Note: the PDK is modified. The flow below ran on IHP SG13G2 with a modified .lib file, in which the cells' delays, pin capacitances and power were randomly rescaled. The results are therefore not those of the original IHP SG13G2. The other PDK files (.lef, .gds, wire RC) are unchanged.

File: src/rtl/alu_arb_pkg.sv
// Shared types and constants for the ALU arbiter: FSM states, ALU in_sel
// encodings, datapath widths and the one-hot op test.
package alu_arb_pkg;

    localparam int DATA_W = 8;
    localparam int OP_W   = 7;

    // ALU in_sel encodings, {persist, load, reset}
    localparam logic [2:0] IN_SEL_RESET   = 3'b001;
    localparam logic [2:0] IN_SEL_LOAD    = 3'b010;
    localparam logic [2:0] IN_SEL_PERSIST = 3'b100;

    typedef enum logic [2:0] {
        ST_INIT  = 3'd0,
        ST_IDLE  = 3'd1,
        ST_ISSUE = 3'd2,
        ST_WAIT  = 3'd3,
        ST_RESP  = 3'd4
    } state_e;

    // True when exactly one bit of the op is set; clearing the lowest set
    // bit must leave nothing behind.
    function automatic logic isOneHot(input logic [OP_W-1:0] op);
        return (op != '0) && ((op & (op - OP_W'(1))) == '0);
    endfunction

endpackage

File: src/rtl/alu_arbiter_rr_arbiter.sv
// rr_arbiter: combinational round-robin grant. The search starts at ptr and
// wraps modulo NREQ; the first requester found wins.
module rr_arbiter #(
    parameter int NREQ = 4,
    parameter int IDW  = 2
) (
    input  logic [NREQ-1:0] req,
    input  logic [IDW-1:0]  ptr,
    output logic [NREQ-1:0] gnt,
    output logic [IDW-1:0]  gnt_id,
    output logic            any
);

    localparam logic [IDW:0] NREQ_W = (IDW+1)'(NREQ);

    logic [IDW:0] cand;

    // Walk candidates from farthest to nearest so the nearest valid one overwrites the rest
    always_comb begin
        gnt    = '0;
        gnt_id = '0;
        any    = 1'b0;
        cand   = '0;
        for (int k = NREQ - 1; k >= 0; k--) begin
            cand = {1'b0, ptr} + (IDW+1)'(k);
            if (cand >= NREQ_W) begin
                cand = cand - NREQ_W;
            end
            if (req[cand[IDW-1:0]]) begin
                gnt                 = '0;
                gnt[cand[IDW-1:0]]  = 1'b1;
                gnt_id              = cand[IDW-1:0];
                any                 = 1'b1;
            end
        end
    end

endmodule

File: src/rtl/alu_arbiter.sv
// alu_arbiter: round-robin sequencer sharing one 8-bit ALU among NREQ clients.
// Each accepted request is loaded into the ALU, held for ALU_LAT cycles, and
// returned with its requester id on a valid/ready response channel.
// Build macro ALU_ARB_OPCHECK_EN: when defined, ops that are not one-hot are
// answered straight away with rsp_err=1 and never reach the ALU.
module alu_arbiter
    import alu_arb_pkg::*;
#(
    parameter  int NREQ    = 4,
    parameter  int ALU_LAT = 1,
    localparam int IDW     = (NREQ <= 2) ? 1 : $clog2(NREQ)
) (
    input  logic                   clk,
    input  logic                   rst,
    input  logic                   en,
    input  logic [NREQ-1:0]        req_valid,
    output logic [NREQ-1:0]        req_ready,
    input  logic [DATA_W*NREQ-1:0] req_num1,
    input  logic [DATA_W*NREQ-1:0] req_num2,
    input  logic [OP_W*NREQ-1:0]   req_op,
    output logic                   rsp_valid,
    input  logic                   rsp_ready,
    output logic [IDW-1:0]         rsp_id,
    output logic [DATA_W-1:0]      rsp_data,
    output logic                   rsp_err,
    output logic                   busy,
    output logic                   alu_on,
    output logic [2:0]             alu_in_sel,
    output logic [DATA_W-1:0]      alu_num1,
    output logic [DATA_W-1:0]      alu_num2,
    output logic [OP_W-1:0]        alu_out_sel,
    input  logic [DATA_W-1:0]      alu_out
);

    localparam logic [2:0]     LAT_LAST = 3'(ALU_LAT - 1);
    localparam logic [IDW-1:0] LAST_ID  = IDW'(NREQ - 1);

    state_e            state_q, state_d;
    logic [IDW-1:0]    rrPtr_q, rrPtr_d;
    logic [IDW-1:0]    gntId_q, gntId_d;
    logic [2:0]        latCnt_q, latCnt_d;
    logic [DATA_W-1:0] num1_q, num1_d;
    logic [DATA_W-1:0] num2_q, num2_d;
    logic [OP_W-1:0]   op_q, op_d;
    logic [DATA_W-1:0] rspData_q, rspData_d;
`ifdef ALU_ARB_OPCHECK_EN
    logic              rspErr_q, rspErr_d;
`endif

    logic [NREQ-1:0]   arbGnt;
    logic [IDW-1:0]    arbId;
    logic              arbAny;
    logic              accept;

    logic [DATA_W-1:0] num1Arr [NREQ];
    logic [DATA_W-1:0] num2Arr [NREQ];
    logic [OP_W-1:0]   opArr   [NREQ];

    for (genvar i = 0; i < NREQ; i++) begin : g_unpack
        assign num1Arr[i] = req_num1[i*DATA_W +: DATA_W];
        assign num2Arr[i] = req_num2[i*DATA_W +: DATA_W];
        assign opArr[i]   = req_op[i*OP_W +: OP_W];
    end

    rr_arbiter #(
        .NREQ (NREQ),
        .IDW  (IDW)
    ) u_rr (
        .req    (req_valid),
        .ptr    (rrPtr_q),
        .gnt    (arbGnt),
        .gnt_id (arbId),
        .any    (arbAny)
    );

    // Grants are only offered from IDLE with en high, so a response handshake never overlaps an accept
    assign accept    = (state_q == ST_IDLE) && en && arbAny;
    assign req_ready = accept ? arbGnt : '0;

    // Next-state logic: walk the load / wait / respond sequence for one request at a time
    always_comb begin
        state_d   = state_q;
        rrPtr_d   = rrPtr_q;
        gntId_d   = gntId_q;
        latCnt_d  = latCnt_q;
        num1_d    = num1_q;
        num2_d    = num2_q;
        op_d      = op_q;
        rspData_d = rspData_q;
`ifdef ALU_ARB_OPCHECK_EN
        rspErr_d  = rspErr_q;
`endif
        case (state_q)
            ST_INIT: begin
                state_d = ST_IDLE;
            end
            ST_IDLE: begin
                if (accept) begin
                    gntId_d = arbId;
                    num1_d  = num1Arr[arbId];
                    num2_d  = num2Arr[arbId];
                    op_d    = opArr[arbId];
`ifdef ALU_ARB_OPCHECK_EN
                    if (!isOneHot(opArr[arbId])) begin
                        rspErr_d  = 1'b1;
                        rspData_d = '0;
                        state_d   = ST_RESP;
                    end else begin
                        rspErr_d  = 1'b0;
                        state_d   = ST_ISSUE;
                    end
`else
                    state_d = ST_ISSUE;
`endif
                end
            end
            ST_ISSUE: begin
                latCnt_d = '0;
                state_d  = ST_WAIT;
            end
            ST_WAIT: begin
                if (latCnt_q == LAT_LAST) begin
                    rspData_d = alu_out;
                    state_d   = ST_RESP;
                end else begin
                    latCnt_d = latCnt_q + 3'd1;
                end
            end
            ST_RESP: begin
                if (rsp_ready) begin
                    rrPtr_d = (gntId_q == LAST_ID) ? '0 : gntId_q + IDW'(1);
                    state_d = ST_IDLE;
                end
            end
            default: begin
                state_d = ST_INIT;
            end
        endcase
    end

    // State registers; reset discards any in-flight operation and restarts from INIT
    always_ff @(posedge clk or negedge rst) begin
        if (!rst) begin
            state_q   <= ST_INIT;
            rrPtr_q   <= '0;
            gntId_q   <= '0;
            latCnt_q  <= '0;
            num1_q    <= '0;
            num2_q    <= '0;
            op_q      <= '0;
            rspData_q <= '0;
`ifdef ALU_ARB_OPCHECK_EN
            rspErr_q  <= 1'b0;
`endif
        end else begin
            state_q   <= state_d;
            rrPtr_q   <= rrPtr_d;
            gntId_q   <= gntId_d;
            latCnt_q  <= latCnt_d;
            num1_q    <= num1_d;
            num2_q    <= num2_d;
            op_q      <= op_d;
            rspData_q <= rspData_d;
`ifdef ALU_ARB_OPCHECK_EN
            rspErr_q  <= rspErr_d;
`endif
        end
    end

    // ALU control: reset pulse in INIT, load pulse in ISSUE, persist everywhere else
    always_comb begin
        case (state_q)
            ST_INIT:  alu_in_sel = IN_SEL_RESET;
            ST_ISSUE: alu_in_sel = IN_SEL_LOAD;
            default:  alu_in_sel = IN_SEL_PERSIST;
        endcase
    end

    // alu_on and busy are gated by the reset pin so both read 0 while reset is held
    assign alu_on      = rst;
    assign busy        = rst && (state_q != ST_IDLE);
    assign alu_num1    = num1_q;
    assign alu_num2    = num2_q;
    assign alu_out_sel = op_q;
    assign rsp_valid   = (state_q == ST_RESP);
    assign rsp_id      = gntId_q;
    assign rsp_data    = rspData_q;
`ifdef ALU_ARB_OPCHECK_EN
    assign rsp_err     = rspErr_q;
`else
    assign rsp_err     = 1'b0;
`endif

endmodule

File: config.mk
export PLATFORM = ihp-sg13g2
export DESIGN_NAME = alu_arbiter
export DESIGN_NICKNAME = d
export VERILOG_FILES = /design/src/rtl/alu_arb_pkg.sv /design/src/rtl/alu_arbiter_rr_arbiter.sv /design/src/rtl/alu_arbiter.sv
export SDC_FILE = /design/constraint.sdc
export NUM_CORES = 1
export LEC_CHECK = 0
export ABC_AREA = 1
export BUFFER_PORTS_ARGS = -buffer_cell sg13g2_buf_2
export CAP_MARGIN = 20
export CORE_AREA = 20 20 146 149
export CTS_CLUSTER_DIAMETER = 30
export CTS_CLUSTER_SIZE = 8
export DETAILED_ROUTE_END_ITERATION = 10
export DIE_AREA = 0 0 166 169
export GPL_ROUTABILITY_DRIVEN = 0
export LIB_FILES = /design/modified/sg13g2_stdcell_typ_1p20V_25C.lib
export SLEW_MARGIN = 10
export SYNTH_ARGS = -nofsm -noshare
export SYNTH_HDL_FRONTEND = slang
export SYNTH_SLANG_ARGS = --single-unit
File: constraint.sdc
create_clock -name clk -period 3.3 [get_ports clk]
set_input_delay 0.66 -clock clk [delete_from_list [all_inputs] [get_ports clk]]
set_output_delay 0.66 -clock clk [all_outputs]
set_load 0.03 [all_outputs]
File: ihp-sg13g2_excerpts/config.mk
# Excerpt of ihp-sg13g2/config.mk
# The design's config.mk overrides what is set with ?=.
export DONT_USE_CELLS += \
sg13g2_lgcp_1 \
sg13g2_sighold \
sg13g2_slgcp_1 \
sg13g2_dfrbp_2
export IO_PLACER_V ?= Metal2
export IO_PLACER_H ?= Metal3
export MIN_ROUTING_LAYER    ?= Metal2
export MAX_ROUTING_LAYER    ?= Metal5
File: ihp-sg13g2_excerpts/tech.lef
# Excerpt of ihp-sg13g2/lef/sg13g2_tech.lef
LAYER Metal1
  TYPE ROUTING ;
  DIRECTION HORIZONTAL ;
  PITCH 0.42 ;
  WIDTH 0.16 ;
END Metal1
LAYER Metal2
  TYPE ROUTING ;
  DIRECTION VERTICAL ;
  PITCH 0.48 ;
  WIDTH 0.20 ;
END Metal2
LAYER Metal3
  TYPE ROUTING ;
  DIRECTION HORIZONTAL ;
  PITCH 0.42 ;
  WIDTH 0.20 ;
END Metal3
LAYER Metal4
  TYPE ROUTING ;
  DIRECTION VERTICAL ;
  PITCH 0.48 ;
  WIDTH 0.20 ;
END Metal4
LAYER Metal5
  TYPE ROUTING ;
  DIRECTION HORIZONTAL ;
  PITCH 0.42 ;
  WIDTH 0.20 ;
END Metal5
# Excerpt of ihp-sg13g2/lef/sg13g2_stdcell.lef
SITE CoreSite
  CLASS CORE ;
  SIZE 0.48 BY 3.78 ;
END CoreSite
File: ihp-sg13g2_excerpts/setRC.tcl
# Excerpt of ihp-sg13g2/setRC.tcl
# kohm/um and pF/um, for estimates until the routed wires are extracted.
set_layer_rc -layer Metal2 -resistance 2.53519E-03 -capacitance 1.69121E-04
set_layer_rc -layer Metal3 -resistance 1.54329E-03 -capacitance 1.82832E-04
set_layer_rc -layer Metal4 -resistance 6.31424E-04 -capacitance 1.66454E-04
set_layer_rc -layer Metal5 -resistance 6.84051E-04 -capacitance 8.57431E-05
set_wire_rc -signal -resistance 2.07259E-03 -capacitance 1.73072E-04
set_wire_rc -clock -resistance 2.48603E-03 -capacitance 1.44812E-04
File: ihp-sg13g2_excerpts/modified/cells.lib
/* modified .lib: these are not the original PDK's values */
/* An excerpt, not the whole library; the values are the modified ones that the flow read. Cells:
   for some kinds of gate, the type with the most total area after synthesis (run 1). Some cells of
   the worst setup path after layout (run 1) are included. Delay tables are given for some arcs of
   that path, cut to the rows and columns near its slews and loads. Further tables are examples,
   with their first few index points only. Other cells, attributes and tables are omitted. */
/* /design/modified/sg13g2_stdcell_typ_1p20V_25C.lib (modified) */
library (sg13g2_stdcell_typ_1p20V_25C) {
  delay_model : table_lookup;
  capacitive_load_unit (1,pf);
  leakage_power_unit : "1pW";
  time_unit : "1ns";
  voltage_unit : "1V";
  input_threshold_pct_fall : 50;
  input_threshold_pct_rise : 50;
  nom_voltage : 1.2;
  output_threshold_pct_fall : 50;
  output_threshold_pct_rise : 50;
  slew_lower_threshold_pct_fall : 20;
  slew_lower_threshold_pct_rise : 20;
  slew_upper_threshold_pct_fall : 80;
  slew_upper_threshold_pct_rise : 80;
  power_lut_template (POWER_7x7ds1) {
    variable_1 : input_transition_time;
    variable_2 : total_output_net_capacitance;
  }
  lu_table_template (TIMING_DELAY_7x7ds1) {
    variable_1 : input_net_transition;
    variable_2 : total_output_net_capacitance;
  }
  power_lut_template (passive_POWER_7x1ds1) {
    variable_1 : input_transition_time;
  }
  cell (sg13g2_a21oi_1) {
    area : 9.072;
    cell_leakage_power : 98.4502;
    pin (Y) {
      direction : "output";
      function : "!((A1*A2)+B1)";
      max_capacitance : 0.3;
      timing () {
        related_pin : "A1";
        timing_sense : negative_unate;
        timing_type : combinational;
        cell_rise (TIMING_DELAY_7x7ds1) {
          index_1 ("0.0186, 0.0966");
          index_2 ("0.001, 0.0234");
          values ( \
            "0.0572304, 0.218018", \
            "0.0886303, 0.257618" \
          );
        }
      }
    }
    pin (A1) {
      direction : "input";
      capacitance : 0.00271253;
    }
    pin (A2) {
      direction : "input";
      capacitance : 0.00274454;
    }
    pin (B1) {
      direction : "input";
      capacitance : 0.00259046;
    }
  }
  cell (sg13g2_buf_8) {
    area : 23.5872;
    cell_leakage_power : 547.225;
    pin (X) {
      direction : "output";
      function : "A";
      max_capacitance : 2.4;
      timing () {
        related_pin : "A";
        timing_sense : positive_unate;
        timing_type : combinational;
        cell_rise (TIMING_DELAY_7x7ds1) {
          index_1 ("0.174, 0.3294");
          index_2 ("0.001, 0.1872");
          values ( \
            "0.2058, 0.338005", \
            "0.267689, 0.407659" \
          );
        }
      }
    }
    pin (A) {
      direction : "input";
      capacitance : 0.0101933;
    }
  }
  cell (sg13g2_dfrbpq_1) {
    area : 48.9888;
    cell_leakage_power : 255.258;
    pin (Q) {
      direction : "output";
      function : "IQ";
      max_capacitance : 0.3;
      timing () {
        related_pin : "CLK";
        timing_sense : non_unate;
        timing_type : rising_edge;
        cell_rise (TIMING_DELAY_7x7ds1) {
          index_1 ("0.0186, 0.0966, 0.174");
          index_2 ("0.039, 0.0648, 0.108");
          values ( \
            "0.339036, 0.43103, 0.584044", \
            "0.388012, 0.479547, 0.632662", \
            "0.420699, 0.51222, 0.665288" \
          );
        }
      }
    }
    pin (CLK) {
      direction : "input";
      capacitance : 0.00337901;
      internal_power () {
        rise_power (passive_POWER_7x1ds1) {
          index_1 ("0.0186, 0.0966, 0.174");
          values ( \
            "0.00916884, 0.00884821, 0.00887013" \
          );
        }
      }
    }
    pin (D) {
      direction : "input";
      capacitance : 0.00173194;
    }
    pin (RESET_B) {
      direction : "input";
      capacitance : 0.00620573;
    }
    ff (IQ,IQN) {
      clear : "RESET_B'";
      clocked_on : "CLK";
      next_state : "D";
    }
  }
  cell (sg13g2_inv_1) {
    area : 5.4432;
    cell_leakage_power : 31.5016;
    pin (Y) {
      direction : "output";
      function : "!(A)";
      max_capacitance : 0.3;
      timing () {
        related_pin : "A";
        timing_sense : negative_unate;
        timing_type : combinational;
        cell_rise (TIMING_DELAY_7x7ds1) {
          index_1 ("0.0186, 0.0966");
          index_2 ("0.001, 0.0234, 0.039");
          values ( \
            "0.0230325, 0.0950845, 0.143513", \
            "0.0446134, 0.142664, 0.193023" \
          );
        }
      }
      internal_power () {
        related_pin : "A";
        rise_power (POWER_7x7ds1) {
          index_1 ("0.0186, 0.0966, 0.174");
          index_2 ("0.001, 0.0234");
          values ( \
            "0.001488, 0.00191348", \
            "0.00148756, 0.00167663", \
            "0.00166737, 0.00162205" \
          );
        }
      }
    }
    pin (A) {
      direction : "input";
      capacitance : 0.00361299;
    }
  }
  cell (sg13g2_mux2_1) {
    area : 18.144;
    cell_leakage_power : 137.95;
    pin (X) {
      direction : "output";
      function : "(!S*A0)+(S*A1)";
      max_capacitance : 0.3;
      timing () {
        related_pin : "A0";
        timing_sense : positive_unate;
        timing_type : combinational;
        cell_rise (TIMING_DELAY_7x7ds1) {
          index_1 ("0.0186, 0.0966, 0.174");
          index_2 ("0.001, 0.0234");
          values ( \
            "0.110423, 0.209128", \
            "0.16006, 0.25923", \
            "0.193837, 0.294255" \
          );
        }
      }
    }
    pin (A0) {
      direction : "input";
      capacitance : 0.00286397;
    }
    pin (A1) {
      direction : "input";
      capacitance : 0.00297115;
    }
    pin (S) {
      direction : "input";
      capacitance : 0.00520182;
    }
  }
  cell (sg13g2_nand2_1) {
    area : 7.2576;
    pin (Y) {
      direction : "output";
      function : "!(A*B)";
      max_capacitance : 0.3;
      timing () {
        related_pin : "B";
        timing_sense : negative_unate;
        timing_type : combinational;
        cell_rise (TIMING_DELAY_7x7ds1) {
          index_1 ("0.0966, 0.174");
          index_2 ("0.001, 0.0234");
          values ( \
            "0.0511919, 0.130804", \
            "0.0646191, 0.164738" \
          );
        }
        cell_fall (TIMING_DELAY_7x7ds1) {
          index_1 ("0.0186, 0.0966, 0.174");
          index_2 ("0.001, 0.0234");
          values ( \
            "0.0343597, 0.125612", \
            "0.0585005, 0.161759", \
            "0.0724918, 0.192432" \
          );
        }
      }
    }
    pin (A) {
      direction : "input";
      capacitance : 0.00331882;
    }
    pin (B) {
      direction : "input";
      capacitance : 0.00342484;
    }
  }
  cell (sg13g2_nand3_1) {
    area : 9.072;
    cell_leakage_power : 87.1848;
    pin (Y) {
      direction : "output";
      function : "!(A*B*C)";
      max_capacitance : 0.3;
      internal_power () {
        related_pin : "C";
        rise_power (POWER_7x7ds1) {
          index_1 ("0.0186, 0.0966");
          index_2 ("0.001, 0.0234");
          values ( \
            "0.00202568, 0.00203595", \
            "0.00184282, 0.00194405" \
          );
        }
      }
    }
    pin (A) {
      direction : "input";
      capacitance : 0.00331174;
    }
    pin (B) {
      direction : "input";
      capacitance : 0.00346091;
    }
    pin (C) {
      direction : "input";
      capacitance : 0.00342605;
    }
  }
  cell (sg13g2_nor2_2) {
    area : 10.8864;
    cell_leakage_power : 104.492;
    pin (Y) {
      direction : "output";
      function : "!(A+B)";
      max_capacitance : 0.3;
      timing () {
        related_pin : "A";
        timing_sense : negative_unate;
        timing_type : combinational;
        cell_rise (TIMING_DELAY_7x7ds1) {
          index_1 ("0.0186, 0.0966, 0.174");
          index_2 ("0.001, 0.0234, 0.039");
          values ( \
            "0.0716982, 0.193289, 0.275839", \
            "0.114165, 0.249154, 0.333153", \
            "0.135755, 0.292529, 0.381427" \
          );
        }
      }
    }
    pin (A) {
      direction : "input";
      capacitance : 0.00609349;
    }
    pin (B) {
      direction : "input";
      capacitance : 0.00588454;
    }
  }
  cell (sg13g2_o21ai_1) {
    area : 9.072;
    cell_leakage_power : 108.91;
    pin (Y) {
      direction : "output";
      function : "!((A1+A2)*B1)";
      max_capacitance : 0.3;
      timing () {
        related_pin : "A2";
        timing_sense : negative_unate;
        timing_type : combinational;
        cell_rise (TIMING_DELAY_7x7ds1) {
          index_1 ("0.0966, 0.174");
          index_2 ("0.001, 0.0234");
          values ( \
            "0.0905343, 0.259552", \
            "0.111798, 0.295399" \
          );
        }
      }
    }
    pin (A1) {
      direction : "input";
      capacitance : 0.00310183;
    }
    pin (A2) {
      direction : "input";
      capacitance : 0.00307335;
    }
    pin (B1) {
      direction : "input";
      capacitance : 0.00295286;
    }
  }
  cell (sg13g2_or2_1) {
    area : 9.072;
    cell_leakage_power : 75.8307;
    pin (X) {
      direction : "output";
      function : "(A+B)";
      max_capacitance : 0.3;
      timing () {
        related_pin : "A";
        timing_sense : positive_unate;
        timing_type : combinational;
        cell_rise (TIMING_DELAY_7x7ds1) {
          index_1 ("0.0186, 0.0966");
          index_2 ("0.001, 0.0234, 0.039");
          values ( \
            "0.059185, 0.128458, 0.174063", \
            "0.0982069, 0.168029, 0.21369" \
          );
        }
      }
    }
    pin (A) {
      direction : "input";
      capacitance : 0.00303656;
    }
    pin (B) {
      direction : "input";
      capacitance : 0.00282546;
    }
  }
  cell (sg13g2_tielo) {
    area : 7.2576;
    cell_leakage_power : 28.924;
    pin (L_LO) {
      direction : "output";
      function : "0";
    }
  }
  cell (sg13g2_xnor2_1) {
    area : 14.5152;
    cell_leakage_power : 118.808;
    pin (Y) {
      direction : "output";
      function : "!(A^B)";
      max_capacitance : 0.3;
      timing () {
        related_pin : "A";
        timing_sense : non_unate;
        timing_type : combinational;
        cell_rise (TIMING_DELAY_7x7ds1) {
          index_1 ("0.0186, 0.0966");
          index_2 ("0.001, 0.0234, 0.039");
          values ( \
            "0.0647314, 0.221834, 0.328853", \
            "0.097506, 0.260114, 0.367566" \
          );
        }
      }
    }
    pin (A) {
      direction : "input";
      capacitance : 0.0062964;
    }
    pin (B) {
      direction : "input";
      capacitance : 0.00569891;
    }
  }
}
(results with the modified .lib)
# Yosys cells after proc, flatten, opt, wreduce, memory -nomap -nowiden
# Cells that the tools add are included.
# Widths: inputs -> output; s select.
op_classes:
  addsub: 9
  n_bitwise: 1
  n_lt_le_gt_ge: 13
  n_eq_ne: 10
  reduce_logical: 15
  muxes: 50
ops:
  columns: ["cell", "count"]
  rows:
  - ["$bmux 8 s2", 2]
  - ["$mux 8", 4]
  - ["$mux 4", 5]
  - ["$mux 2", 9]
  - ["$pmux 3 s5", 1]
  - ["$bmux 7 s2", 1]
  - ["$mux 7", 2]
  - ["$ge 3x3->1 const B", 4]
  - ["$lt 2x3->1 const B", 4]
  - ["$mux 1", 12]
  - ["$mux 3", 4]
  - ["$pmux 3 s2", 2]
  - ["$bmux 1 s2", 4]
  - ["$demux 1 s2", 4]
  - ["$ge 2x1->1 const B", 4]
  - ["$reduce_and 2->1", 4]
  - ["$sub 2x1->2 const B", 4]
  - ["$logic_and 1x1->1", 7]
  - ["$add 2x2->3 const B", 2]
  - ["$eq 3x2->1 const B", 2]
  - ["$logic_not 3->1", 2]
  - ["$ne 2x2->1 const B", 3]
  - ["$add 2x1->3 const B", 1]
  - ["$add 3x1->3 const B", 1]
  - ["other kinds (10)", 10]
word_totals:
  output_inout_bits: 44
  regBits: 41
  in_bits: 108
  word_cells: 106

# Logic depth before layout (Yosys ltp)
# Gate-level depths: netlist (run 1).
logic_depth:
  ltp_word: 13
  depth_mapped: 17
  ltp_nobuf: 14

# Hierarchy
# From an unflattened synthesis (run 1), not the netlist that was laid out.
hier_totals:
  cells_unflattened: 473
  hier_area_um2: 5726.2
by_module_without_submodules:
  columns: ["module", "area_per_inst_um2", "cells_per_inst", "seq_area_each_um2", "n_inst"]
  rows:
  - ["alu_arbiter", 5009.6, 393, 2008.5, 1]
  - ["rr_arbiter", 716.7, 80, 0.0, 1]

# Worst setup path after synthesis (run 1)
# OpenSTA, ideal clock, no wires.
synth_path:
  kind: "input-to-output"
  start: "in req_valid[3]"
  end: "out req_ready[0]"
  setup_slack_ns: 0.839
  path_stages: 8
  t_arrival_ns: 1.801
  required_ns: 2.640
  path_buffers: 2
  path_cell_list: "inv_1 > o21ai_1 > inv_1 > nand2_1 > o21ai_1 > buf_2 > buf_1 > a21oi_1"
synth_between:
  elab_chain_len: 8
  elab_cells_between_ends: 18
  classes_between: "17 x mux; 1 x reduce/logical"
synth_lines:
  columns: ["item", "line_no", "rtl"]
  rows:
  - ["start, declared", "alu_arbiter.sv:16", "input logic [NREQ-1:0] req_valid,"]
  - ["$bmux 1 s2", "alu_arbiter_rr_arbiter.sv:29", "if (req[cand[IDW-1:0]]) begin"]
  - ["$mux 1 (implied by the code)", "alu_arbiter_rr_arbiter.sv:29", null]
  - ["$mux 1 (4 in a row)", "alu_arbiter_rr_arbiter.sv:29", null]
  - ["$logic_and 1x1->1", "alu_arbiter.sv:77", "assign accept = (state_q == ST_IDLE) && en && arbAny;"]
  - ["$mux 4 (*)", "alu_arbiter.sv:78", "assign req_ready = accept ? arbGnt : '0;"]
  - ["end, declared", "alu_arbiter.sv:17", "output logic [NREQ-1:0] req_ready,"]
# Mark *: on every way between the ends. The rest lies on a longest branch, timed or not. The select of a mux whose other input is x is not followed.

# Worst setup path after layout (run 1)
layout_path:
  start: "reg rrPtr_q[0]"
  end: "out req_ready[0]"
layout_between:
  elab_chain_len: 12
  elab_cells_between_ends: 53
  classes_between: "7 x add/sub; 12 x order compare; 29 x mux; 5 x reduce/logical"
layout_lines:
  columns: ["item", "line_no", "rtl"]
  rows:
  - ["start, declared", "alu_arbiter.sv:39", "logic [IDW-1:0] rrPtr_q, rrPtr_d;"]
  - ["start signal, assigned", "alu_arbiter.sv:157", "rrPtr_q <= rrPtr_d;"]
  - ["$add 2x2->3", "alu_arbiter_rr_arbiter.sv:25", "cand = {1'b0, ptr} + (IDW+1)'(k);"]
  - ["$ge 3x3->1 / $sub 2x1->2 (equally long branches)", "alu_arbiter_rr_arbiter.sv:26, alu_arbiter_rr_arbiter.sv:27", null]
  - ["$mux 2", "alu_arbiter_rr_arbiter.sv:26", "if (cand >= NREQ_W) begin"]
  - ["$lt 2x3->1 (implied by the code) / $ge 2x1->1 (equally long branches)", "alu_arbiter_rr_arbiter.sv:31", "gnt[cand[IDW-1:0]] = 1'b1;"]
  - ["$logic_and 1x1->1 (implied by the code)", "alu_arbiter_rr_arbiter.sv:31", null]
  - ["$mux 1 (implied by the code)", "alu_arbiter_rr_arbiter.sv:31", null]
  - ["$demux 1 s2", "alu_arbiter_rr_arbiter.sv:31", null]
  - ["$mux 4 (4 in a row)", "alu_arbiter_rr_arbiter.sv:29", null]
  - ["$mux 4 (*)", "alu_arbiter.sv:78", null]
# Marked as above.

# Use of the excerpt's cells after synthesis (run 1)
synth_cells_by_type:
  columns: ["lib_cell", "count", "total_area_um2"]
  rows:
  - ["dfrbpq_1", 41, 2008.5]
  - ["nand3_1", 95, 861.8]
  - ["nand2_1", 102, 740.3]
  - ["inv_1", 50, 272.2]
  - ["buf_8", 8, 188.7]
  - ["mux2_1", 8, 145.2]
  - ["o21ai_1", 16, 145.2]
  - ["a21oi_1", 11, 99.8]
  - ["xnor2_1", 1, 14.5]
  - ["nor2_2", 1, 10.9]
  - ["or2_1", 1, 9.1]
  - ["tielo", 1, 7.3]
  - ["other types (9)", 97, 885.4]
  - ["total", 432, 5388.7]

# Slew, load and delay along the final worst setup path (run 1)
# With extracted wires. A load is pins plus wire; the timer also models wire resistance, so a delay can differ from the table's value at that load.
layout_launch:
  kind: "reg-to-output"
  launch_clock_arrival_ns: 0.4416
layout_arcs:
  columns: ["lib_cell", "arc", "edges", "input_wire_delay_ns", "input_transition_ns", "fanout", "load_pF", "arc_delay_ns"]
  rows:
  - ["dfrbpq_1", "CLK -> Q", "rise -> rise", 0.0000, 0.0878, 8, 0.0472, 0.4107]
  - ["buf_8", "A -> X", "rise -> rise", 0.0012, 0.2504, 7, 0.0301, 0.2574]
  - ["nand2_1", "B -> Y", "rise -> fall", 0.0004, 0.0664, 4, 0.0193, 0.1296]
  - ["nand2_1", "B -> Y", "fall -> rise", 0.0002, 0.1368, 4, 0.0163, 0.1198]
  - ["nand2_1", "B -> Y", "rise -> fall", 0.0001, 0.0954, 1, 0.0050, 0.0765]
  - ["o21ai_1", "B1 -> Y", "fall -> rise", 0.0000, 0.0744, 1, 0.0043, 0.0585]
  - ["nand2b_1", "B -> Y", "rise -> fall", 0.0000, 0.0864, 3, 0.0170, 0.1304]
  - ["o21ai_1", "A2 -> Y", "fall -> rise", 0.0003, 0.1109, 1, 0.0065, 0.1366]
  - ["nand2b_1", "B -> Y", "rise -> fall", 0.0001, 0.1113, 1, 0.0043, 0.0786]
  - ["o21ai_1", "B1 -> Y", "fall -> rise", 0.0000, 0.0466, 1, 0.0066, 0.0575]
  - ["nand2_1", "A -> Y", "rise -> fall", 0.0001, 0.1162, 1, 0.0048, 0.0747]
  - ["a21oi_1", "A1 -> Y", "fall -> rise", 0.0000, 0.0537, 1, 0.0072, 0.1169]
  - ["buf_2", "A -> X", "rise -> rise", 0.0001, 0.1199, 1, 0.0347, 0.2668]
layout_capture:
  t_arrival_ns: 2.3590
  required_ns: 2.6400
  setup_slack_ns: 0.2810

(results with the modified .lib)
==> results.json, run 1 <==
{
  "muxShareOfSynthArea_pct": 2.69,
  "yosys.area_share.simple_pct": 42.8,
  "synth_seq_cells": 41,
  "rsz0062_at_grt": "false",
  "crit_start": "rrPtr_q[0]$_DFFE_PN0P_",
  "fin_nets": 717,
  "die_h_um": 169,
  "ctsLongestPathBuffers": 2,
  "metal4_length_um": 242,
  "setup_violations": 0,
  "net-switching-power_uw": 1260,
  "n_tap_cell": 0,
  "skew_ns": 0.00735,
  "clk_latency_ns": 0.45,
  "antenna_found_initial": 0,
  "drt_iter0_drc": 143,
  "hold_viol_final": 0,
  "endpoint": "req_ready[0]",
  "yosysSeqAreaShare_pct": 37.3,
  "start_util_pct": 34.4,
  "endpoint_kind": "output pin",
  "final_core_util_pct": 44.0,
  "htreeDepth": 3,
  "worst_slew_pin_slew_ns": 0.499,
  "cts_tree": "built",
  "yosysUniqueCellTypes": 21,
  "max_freq_mhz": 331,
  "fin_crit_ns": 3.02,
  "overflow": 0,
  "groute.usage.overall_pct": 6.98,
  "die-area_sq_um": 28100,
  "firstDrtPassIters": 4,
  "synthCells": 432,
  "coreArea_sq_um": 15700,
  "rows": 33,
  "p_comb_share_pct": 58.5,
  "wirelength_um": 14700,
  "p_int_uw": 1590,
  "io_buffers": 150,
  "seq_power_share_pct": 31.6,
  "syn2layout_area_growth_pct": 27.9,
  "criticalPathCategory": "register to output pin",
  "drt-metal2-wl_um": 8190,
  "critPathMaxFanout": 8,
  "routed.top_layer": "Metal4",
  "grt_pass1_vias": 3443,
  "cts-root-buf": "buf_4",
  "r2r-start": "rrPtr_q[0]$_DFFE_PN0P_",
  "synth-xor-area-share_pct": 0.269,
  "yosys_warnings": 1,
  "hold_ws_ns": 0.382,
  "relSlewSlack_pct": 80.1,
  "grt_max_degree": 9,
  "rrSetupSlack_ns": 0.78,
  "dr_total_vias": 3221,
  "via_per_inst": 5.25,
  "arrival_ns": 2.36,
  "power.total_uw": 2850,
  "grt_pass1_wl_um": 22500,
  "postSynthAreaPerCell_sq_um": 12.5,
  "die_x_um": 166,
  "hpwl_um": 12300,
  "wl_per_cell_um": 23.9,
  "power.share.switching_pct": 44.1,
  "p_leak_uw": 0.315,
  "regToRegEndpoint": "alu_out_sel[6]$_DFFE_PN0P_",
  "synth_area_sq_um": 5390,
  "pwr-share-clk_pct": 9.9,
  "cts_sinks": 41,
  "postRouteAntennaNets": 0,
  "run_status": "complete, no violations",
  "post-route-period-util_pct": 91.5,
  "synth-compound-area-share_pct": 4.98,
  "cts_buffers": 9,
  "synth_comb_area_leader": "simple AND/OR/NAND/NOR gates",
  "ir_worst_vdd_mv": 16.7,
  "maxSlewViolCount": 0,
  "drcViolationCount": 0,
  "cp.required_ns": 2.64,
  "drv_fanout": 0,
  "n_antenna_cell": 0,
  "clk_pin_slew_ns": 0.09,
  "synth_nets": 540,
  "reg2reg_depth": 13,
  "power_density_nw_per_um2": 413,
  "wl_metal3_um": 6220,
  "maxCapViolations": 0,
  "drive_gt1_share_pct": 27.7,
  "hold_class": "register to register",
  "fin_setup_tns_ns": 0,
  "boundaryPins": 152,
  "post-cts-setup-buffers": 0,
  "crit_path_start_kind": "register"
}
-- power by group through the flow --
stage	logic, uW	registers, uW	clock network [uW]
after global placement	1640	911	0
final	1670	900	283
after CTS	1670	902	294
after detailed placement	1670	915	0
after global routing	1850	921	315
after floorplan	1140	1060	0
-- worst min-delay path by stage --
stage,slack (ns),start,endpoint,cells past startpoint
after floorplan,0.36,latCnt_q[1]$_DFFE_PN0P_,latCnt_q[1]$_DFFE_PN0P_,2
final,0.38,alu_out_sel[4]$_DFFE_PN0P_,alu_out_sel[4]$_DFFE_PN0P_,2
after CTS,0.39,alu_num1[1]$_DFFE_PN0P_,alu_num1[1]$_DFFE_PN0P_,2
after global routing,0.40,alu_num1[1]$_DFFE_PN0P_,alu_num1[1]$_DFFE_PN0P_,2
after global placement,0.35,alu_out_sel[0]$_DFFE_PN0P_,alu_out_sel[0]$_DFFE_PN0P_,2
after detailed placement,0.35,alu_num1[1]$_DFFE_PN0P_,alu_num1[1]$_DFFE_PN0P_,2
-- placed cells by master, fill, tap and decap left out, types with 2 or more instances in the layout --
cell,count
a21oi_1,11
buf_1,36
buf_2,152
buf_4,9
dfrbpq_1,41
inv_1,57
inv_2,4
mux2_1,8
nand2_1,102
nand2_2,2
nand2b_1,73
nand3_1,95
o21ai_1,16
-- flip-flops by register name (all words and copies together), names as in the netlist --
register and flops:
alu_num2 8, alu_out_sel 7, latCnt_q 3, rsp_data 8, rsp_id 2, rrPtr_q 2
alu_num1 8, state_q 3
-- per-stage QoR --
stage               worst slack [ns]  area [sq um]  cells
floorplan                      0.839          5390    432
global placement               0.564          6710    598
detailed placement             0.512          6710    598
CTS                           0.0933          6880    614
global route                  0.0407          6890    614
finish                         0.281          6890    614
-- metal layers --
layer	track usage, %	up-vias
Metal3	11.0	46
Metal2	17.7	1411
Metal5	0	-
Metal1	-	1764
Metal4	0	0
-- Yosys cell counts --
library cell,count,area share (%)
nand2_2,2,0.40
dfrbpq_1,41,37
tielo,1,0.13
nand2_1,102,14
buf_8,8,3.5
nand3_1,95,16
buf_1,8,1.1
a21oi_1,11,1.9
inv_4,1,0.20
a21o_1,1,0.24
nand2b_1,73,12
xnor2_1,1,0.27
inv_2,4,0.54
mux2_1,8,2.7
buf_2,4,0.67
o21ai_1,16,2.7
buf_4,3,0.81
inv_1,50,5.1
nor2_2,1,0.20
or2_1,1,0.17
a22oi_1,1,0.20
-- logic make-up (layout without fill, tap and decap cells) --
| logic type | count (synthesis) | count (layout) |
|---|---|---|
| multiplexers | 8 | 8 |
| other | 1 | 1 |
| AO/OA/AOI/OAI | 29 | 29 |
| XOR/XNOR | 1 | 1 |
| AND/OR/NAND/NOR | 274 | 274 |
| buffers and inverters | 78 | 260 |
| flip-flops | 41 | 41 |
-- worst max-delay path, cell delays in order (launching register included) --
cell and delay (ns):
dfrbpq_1 0.41, buf_8 0.26, nand2_1 0.13, nand2_1 0.12, nand2_1 0.08, o21ai_1 0.06, nand2b_1 0.13, o21ai_1 0.14
nand2b_1 0.08, o21ai_1 0.06, nand2_1 0.07, a21oi_1 0.12, buf_2 0.27
-- layout make-up --
cell class | count | area, sq um
timing repair buffer | 189 | 1660
clock inverter | 7 | 38.1
clock buffer | 9 | 131
tie | 1 | 7.26
fill | 1020 | 8790
multi-input combinational | 312 | 2730
sequential | 41 | 2010
inverter | 55 | 312
-- repair_timing --
item | CTS | global route
resized for setup | 0 | 3
setup endpoints to repair | 0 | 4
hold buffers | 0 | 0
Note: power is estimated with default switching activity, not from simulation.
==> run 2: changes to the inputs <==
--- a/config.mk
+++ b/config.mk
@@ -8,14 +8,15 @@
 export ABC_AREA = 1
 export BUFFER_PORTS_ARGS = -buffer_cell sg13g2_buf_2
 export CAP_MARGIN = 20
-export CORE_AREA = 20 20 146 149
+export CORE_AREA = 20 20 149 152
 export CTS_CLUSTER_DIAMETER = 30
 export CTS_CLUSTER_SIZE = 8
 export DETAILED_ROUTE_END_ITERATION = 10
-export DIE_AREA = 0 0 166 169
+export DIE_AREA = 0 0 169 172
 export GPL_ROUTABILITY_DRIVEN = 0
 export LIB_FILES = /design/modified/sg13g2_stdcell_typ_1p20V_25C.lib
 export SLEW_MARGIN = 10
 export SYNTH_ARGS = -nofsm -noshare
 export SYNTH_HDL_FRONTEND = slang
+export SYNTH_HIERARCHICAL = 1
 export SYNTH_SLANG_ARGS = --single-unit
(results with the modified .lib)
==> run 2 against run 1 <==
Against the previous run: setup slack worse by 0.036 ns; via count up 6.4%; wire length up 5.9%; non-clock buffer count up 6; global-route usage up 0.23 points; first-iteration DRC count down 16%; sequential share of layout area down 1.2 points; final cell count up 7.3%; core utilization down 0.44 points; largest cell class unchanged.
==> results.json, run 2 <==
{
  "critPathMaxFanout": 8,
  "yosysUniqueCellTypes": 24,
  "synthCells": 473,
  "drt-metal2-wl_um": 7760,
  "coreArea_sq_um": 16500,
  "hpwl_um": 13200,
  "grt_max_degree": 9,
  "die-area_sq_um": 29100,
  "wl_per_cell_um": 23.5,
  "endpoint_kind": "output pin",
  "yosys.area.top_type": "dfrbpq_1",
  "cp.required_ns": 2.64,
  "drv_fanout": 0,
  "firstDrtPassIters": 4,
  "post-route-period-util_pct": 92.6,
  "grt_pass1_wl_um": 23400,
  "layout_commonest_cell": "buf_2",
  "htreeDepth": 3,
  "dr_total_vias": 3426,
  "grt_pass1_vias": 3539,
  "clk_latency_ns": 0.46,
  "cts-root-buf": "buf_4",
  "postSynthAreaPerCell_sq_um": 12.1,
  "fin_nets": 762,
  "n_antenna_cell": 0,
  "ys_top_cells_by_count": "nand2_1 (154), o21ai_1 (78), inv_1 (68)",
  "maxSlewViolCount": 0,
  "rows": 34,
  "io_buffers": 150,
  "fin_setup_tns_ns": 0,
  "die_h_um": 172,
  "overflow": 0,
  "arrival_ns": 2.40,
  "synthTopCellsByArea": "dfrbpq_1 (35%), nand2_1 (20%), o21ai_1 (12%)",
  "hold_viol_final": 0,
  "hold_buffers": 0,
  "yosys_warnings": 4,
  "num-fill-cells": 1111,
  "n_tap_cell": 0,
  "hold_class": "register to register",
  "max_freq_mhz": 327,
  "skew_ns": 0.0137,
  "cts_buffers": 9,
  "fin_crit_ns": 3.06,
  "cts_sinks": 41,
  "start_util_pct": 34.6,
  "clk_pin_slew_ns": 0.09,
  "groute.usage.overall_pct": 7.21,
  "drive_gt1_share_pct": 30.5,
  "metal4_length_um": 389,
  "crit_path_start_kind": "register",
  "drt_iter0_drc": 120,
  "via_per_inst": 5.20,
  "ys.flop_type": "dfrbpq_1",
  "synth_area_sq_um": 5730,
  "worst_slew_pin_slew_ns": 0.475,
  "yosysSeqAreaShare_pct": 35.1,
  "antenna_found_initial": 0,
  "relSlewSlack_pct": 81.1,
  "die_x_um": 169,
  "drcViolationCount": 0,
  "syn2layout_area_growth_pct": 25.6,
  "wl_metal3_um": 7370,
  "maxCapViolations": 0,
  "ctsLongestPathBuffers": 2,
  "boundaryPins": 152,
  "postRouteAntennaNets": 0,
  "layout_common_cells": "buf_2 (155), nand2_1 (154), o21ai_1 (78), inv_1 (75), dfrbpq_1 (40)",
  "yosysMostFrequentCell": "nand2_1",
  "criticalPathCategory": "register to output pin",
  "wirelength_um": 15500,
  "cts_tree": "built",
  "synth_nets": 581,
  "run_status": "complete, no violations",
  "rsz0062_at_grt": "false",
  "synth_top_area_share_pct": 35.1,
  "synth_seq_cells": 41,
  "setup_violations": 0
}
run 2: changes by cell type in the layout (fill, tap and decap cells not counted), moves of 3 or more:
cell	previous run	this run
buf_8	1	4
nand3_1	95	29
inv_2	4	8
a21oi_1	11	16
buf_2	152	155
nand4_1	0	3
nand2_1	102	154
nand2b_1	73	21
mux2_1	8	0
o21ai_1	16	78
nand2_2	2	18
inv_1	57	75
run 2: cells by family after synthesis:
family,after synthesis,synth area share [%]
DFF,41,35.1
and+or+nand+nor,228,32.1
buffers and inverters,105,16.9
AOI/OAI and AO/OA,95,15.1
other,1,0.127
xor gates and xnor gates,3,0.760
run 2: path summary, 6_finish.rpt:
| check | from | to | slack [ns] | cells after the start |
|---|---|---|---|---|
| worst min-delay path | rsp_data[3]$_DFFE_PN0P_ | rsp_data[3]$_DFFE_PN0P_ | 0.38 | 2 |
| min in group asynchronous | rst | state_q[2]$_DFFE_PN0P_ | 0.60 | 1 |
| worst min register to register | rsp_data[3]$_DFFE_PN0P_ | rsp_data[3]$_DFFE_PN0P_ | 0.38 | 2 |
| max in group asynchronous | rst | alu_num1[5]$_DFFE_PN0P_ | 1.71 | 3 |
| worst max register to register | rrPtr_q[0]$_DFFE_PN0P_ | alu_num2[7]$_DFFE_PN0P_ | 0.55 | 16 |
| worst max-delay path | rrPtr_q[0]$_DFFE_PN0P_ | req_ready[0] | 0.24 | 13 |
run 2: worst max-delay path, cell delays in order (launching register included):
cell      delay, ns
dfrbpq_1       0.40
buf_8          0.25
nand2_1        0.06
o21ai_1        0.08
nand2_1        0.12
nand2_2        0.09
nor2_1         0.13
nand2b_1       0.08
nand2_1        0.08
nand2b_2       0.28
inv_16         0.08
nand2_2        0.05
inv_1          0.04
buf_2          0.19
run 2: cell type report:
type | count | area (sq um) | share of cell area (%)
clock inverter | 7 | 38.1 | 0.530
timing repair buffer | 195 | 1760 | 24.5
clock buffer | 9 | 131 | 1.82
tie | 1 | 7.26 | 0.101
inverter | 80 | 503 | 6.99
multi-input combinational | 326 | 2740 | 38.1
sequential | 41 | 2010 | 27.9
run 2: layer usage:
metal / vias up / part of all wire, % / global-route usage (%)
Metal5: - / 0 / 0
Metal1: 1864 / - / -
Metal2: 1503 / 50 / 17.1
Metal3: 59 / 47 / 12.2
Metal4: 0 / 2.5 / 0.194
run 2: timing repair:
action / CTS / global route
endpoints found under the hold margin: 0 / 0
setup buffers: 0 / 4
endpoints found under the setup margin: 0 / 5
resized for setup: 0 / 5
run 2: metrics by stage:
step	util [%]	area, sq um	hold WS (ns)	setup slack [ns]	cells
floorplan	-	5730	0.346	0.788	473
global placement	42.2	6980	0.345	0.421	639
detailed placement	42.2	6980	0.348	0.359	639
CTS	43.2	7150	0.381	0.0366	655
global route	43.5	7190	0.390	0.0124	659
finish	43.5	7190	0.379	0.245	659
Power of run 2 is left out: the tool's default activity adds up to more than one toggle a clock period on the data nets, which glitch-free logic cannot reach.
==> run 3: changes to the inputs <==
==> constraint.sdc (replaced) <==
create_clock -name clk -period 2.9 [get_ports clk]
set_input_delay 0.435 -clock clk [delete_from_list [all_inputs] [get_ports clk]]
set_output_delay 0.435 -clock clk [all_outputs]
set_load 0.03 [all_outputs]
(results with the modified .lib)
==> run 3 against run 2 <==
Against the previous run: global-route usage up 0.29 points; register-to-register slack worse by 0.21 ns; critical path depth down 1; sequential share of layout area about the same.
==> results.json, run 3 (synthesis results as in run 2) <==
{
  "worst_slew_pin_slew_ns": 0.509,
  "drt_iter0_drc": 121,
  "critPathMaxFanout": 8,
  "hold_viol_final": 0,
  "run_status": "complete, no violations",
  "criticalPathCategory": "register to output pin",
  "setup_ws_ns": 0.175,
  "grt_pass1_vias": 3628,
  "cp.required_ns": 2.47,
  "reg2reg_depth": 12,
  "cts_buffers": 9,
  "antenna_found_initial": 0,
  "groute.usage.overall_pct": 7.51,
  "firstDrtPassIters": 4,
  "hold_class": "primary input to register",
  "crit_start": "rrPtr_q[0]$_DFFE_PN0P_",
  "wirelength_um": 16300,
  "dp_slack_ns": 0.367,
  "regToRegEndpoint": "rsp_id[1]$_DFFE_PN0P_",
  "rrSetupSlack_ns": 0.34,
  "post-route-period-util_pct": 94.0,
  "overflow": 0,
  "postRouteAntennaNets": 0,
  "drv_fanout": 0,
  "boundaryPins": 152,
  "drcViolationCount": 0,
  "via_per_inst": 5.32,
  "skew_ns": 0.00640,
  "relSlewSlack_pct": 79.7,
  "hpwl_um": 13700,
  "arrival_ns": 2.29,
  "syn2layout_area_growth_pct": 25.8,
  "maxCapViolations": 0,
  "dr_total_vias": 3537,
  "clk_latency_ns": 0.47,
  "min_from": "alu_out[7]",
  "crit_path_start_kind": "register",
  "wl_per_cell_um": 24.4,
  "n_antenna_cell": 0,
  "cts-root-buf": "buf_4",
  "grt_pass1_wl_um": 24200,
  "die-area_sq_um": 29100,
  "worstHoldPathCells": 3,
  "cts_sinks": 41,
  "layout_common_cells": "nand2_1 (154), buf_2 (153), o21ai_1 (78), inv_1 (75), buf_1 (46)",
  "hold_buffers": 0,
  "fin_crit_ns": 2.73,
  "cts_tree": "built",
  "die_x_um": 169,
  "hold-path-endpoint": "rsp_data[7]$_DFFE_PN0P_",
  "htreeDepth": 3,
  "clk_pin_slew_ns": 0.09,
  "r2r-start": "rrPtr_q[0]$_DFFE_PN0P_",
  "n_tap_cell": 0,
  "ctsLongestPathBuffers": 2,
  "final_core_util_pct": 43.6,
  "coreArea_sq_um": 16500,
  "max_freq_mhz": 367,
  "setup_violations": 0,
  "fin_nets": 768,
  "io_buffers": 150,
  "start_util_pct": 34.6,
  "endpoint_kind": "output pin",
  "die_h_um": 172,
  "rows": 34,
  "grt_max_degree": 9,
  "layout_commonest_cell": "nand2_1",
  "maxSlewViolCount": 0,
  "drive_gt1_share_pct": 29.8
}
[run 3: changes by cell type in the layout (fill, tap and decap cells not counted), sizes merged]
cell / delta
buf: +6
[run 3: area by class of cell]
cell class              instances  area (sq um)
repair buffers                201          1770
inverters                      80           503
multi-input cells             326          2740
flip-flops and latches         41          2010
clock inverters                 7          38.1
clock buffers                   9           131
fillers                      1106          9330
tie cells                       1          7.26
[run 3: worst max path at each step]
stage	to	slack (ns)
6_report	req_ready[1]	0.17
5_1_grt	req_ready[2]	-0.05
4_1_cts	req_ready[1]	0.02
3_5_place_dp	alu_num2[6]$_DFFE_PN0P_	0.37
3_3_place_gp	alu_num2[3]$_DFFE_PN0P_	0.43
2_1_floorplan	req_ready[2]	0.77
[run 3: metrics by stage]
step | instance area, sq um | setup TNS (ns) | instances | hold slack, ns
2_1_floorplan | 5730 | 0 | 473 | 0.346
3_3_place_gp | 7010 | 0 | 648 | 0.345
3_5_place_dp | 7010 | 0 | 648 | 0.347
4_1_cts | 7180 | 0 | 665 | 0.173
5_1_grt | 7200 | -0.156 | 665 | 0.148
6_report | 7200 | 0 | 665 | 0.193
[run 3: routing by layer]
metal	track usage [%]	routed length [um]	vias to the layer above
Metal1	-	-	1880
Metal2	17.4	7910	1580
Metal3	13.0	7730	77
Metal4	0.226	608	0
Metal5	0	0	-
[run 3: critical path: stages (launching register included)]
cell and delay, ns:
dfrbpq_2 0.31, buf_8 0.18, o21ai_1 0.20, nand2_1 0.16, nand2_2 0.11, nor2_1 0.14
nand2b_1 0.07, nand2_1 0.08, nand2b_2 0.23, inv_16 0.06, nand2_2 0.04, inv_1 0.04
buf_2 0.19
[run 3: timing repair]
item	CTS	global route
gates resized for setup	0	5
setup buffers	1	0
endpoints found under the setup margin	4	23
Power of run 3 is left out for the same reason.
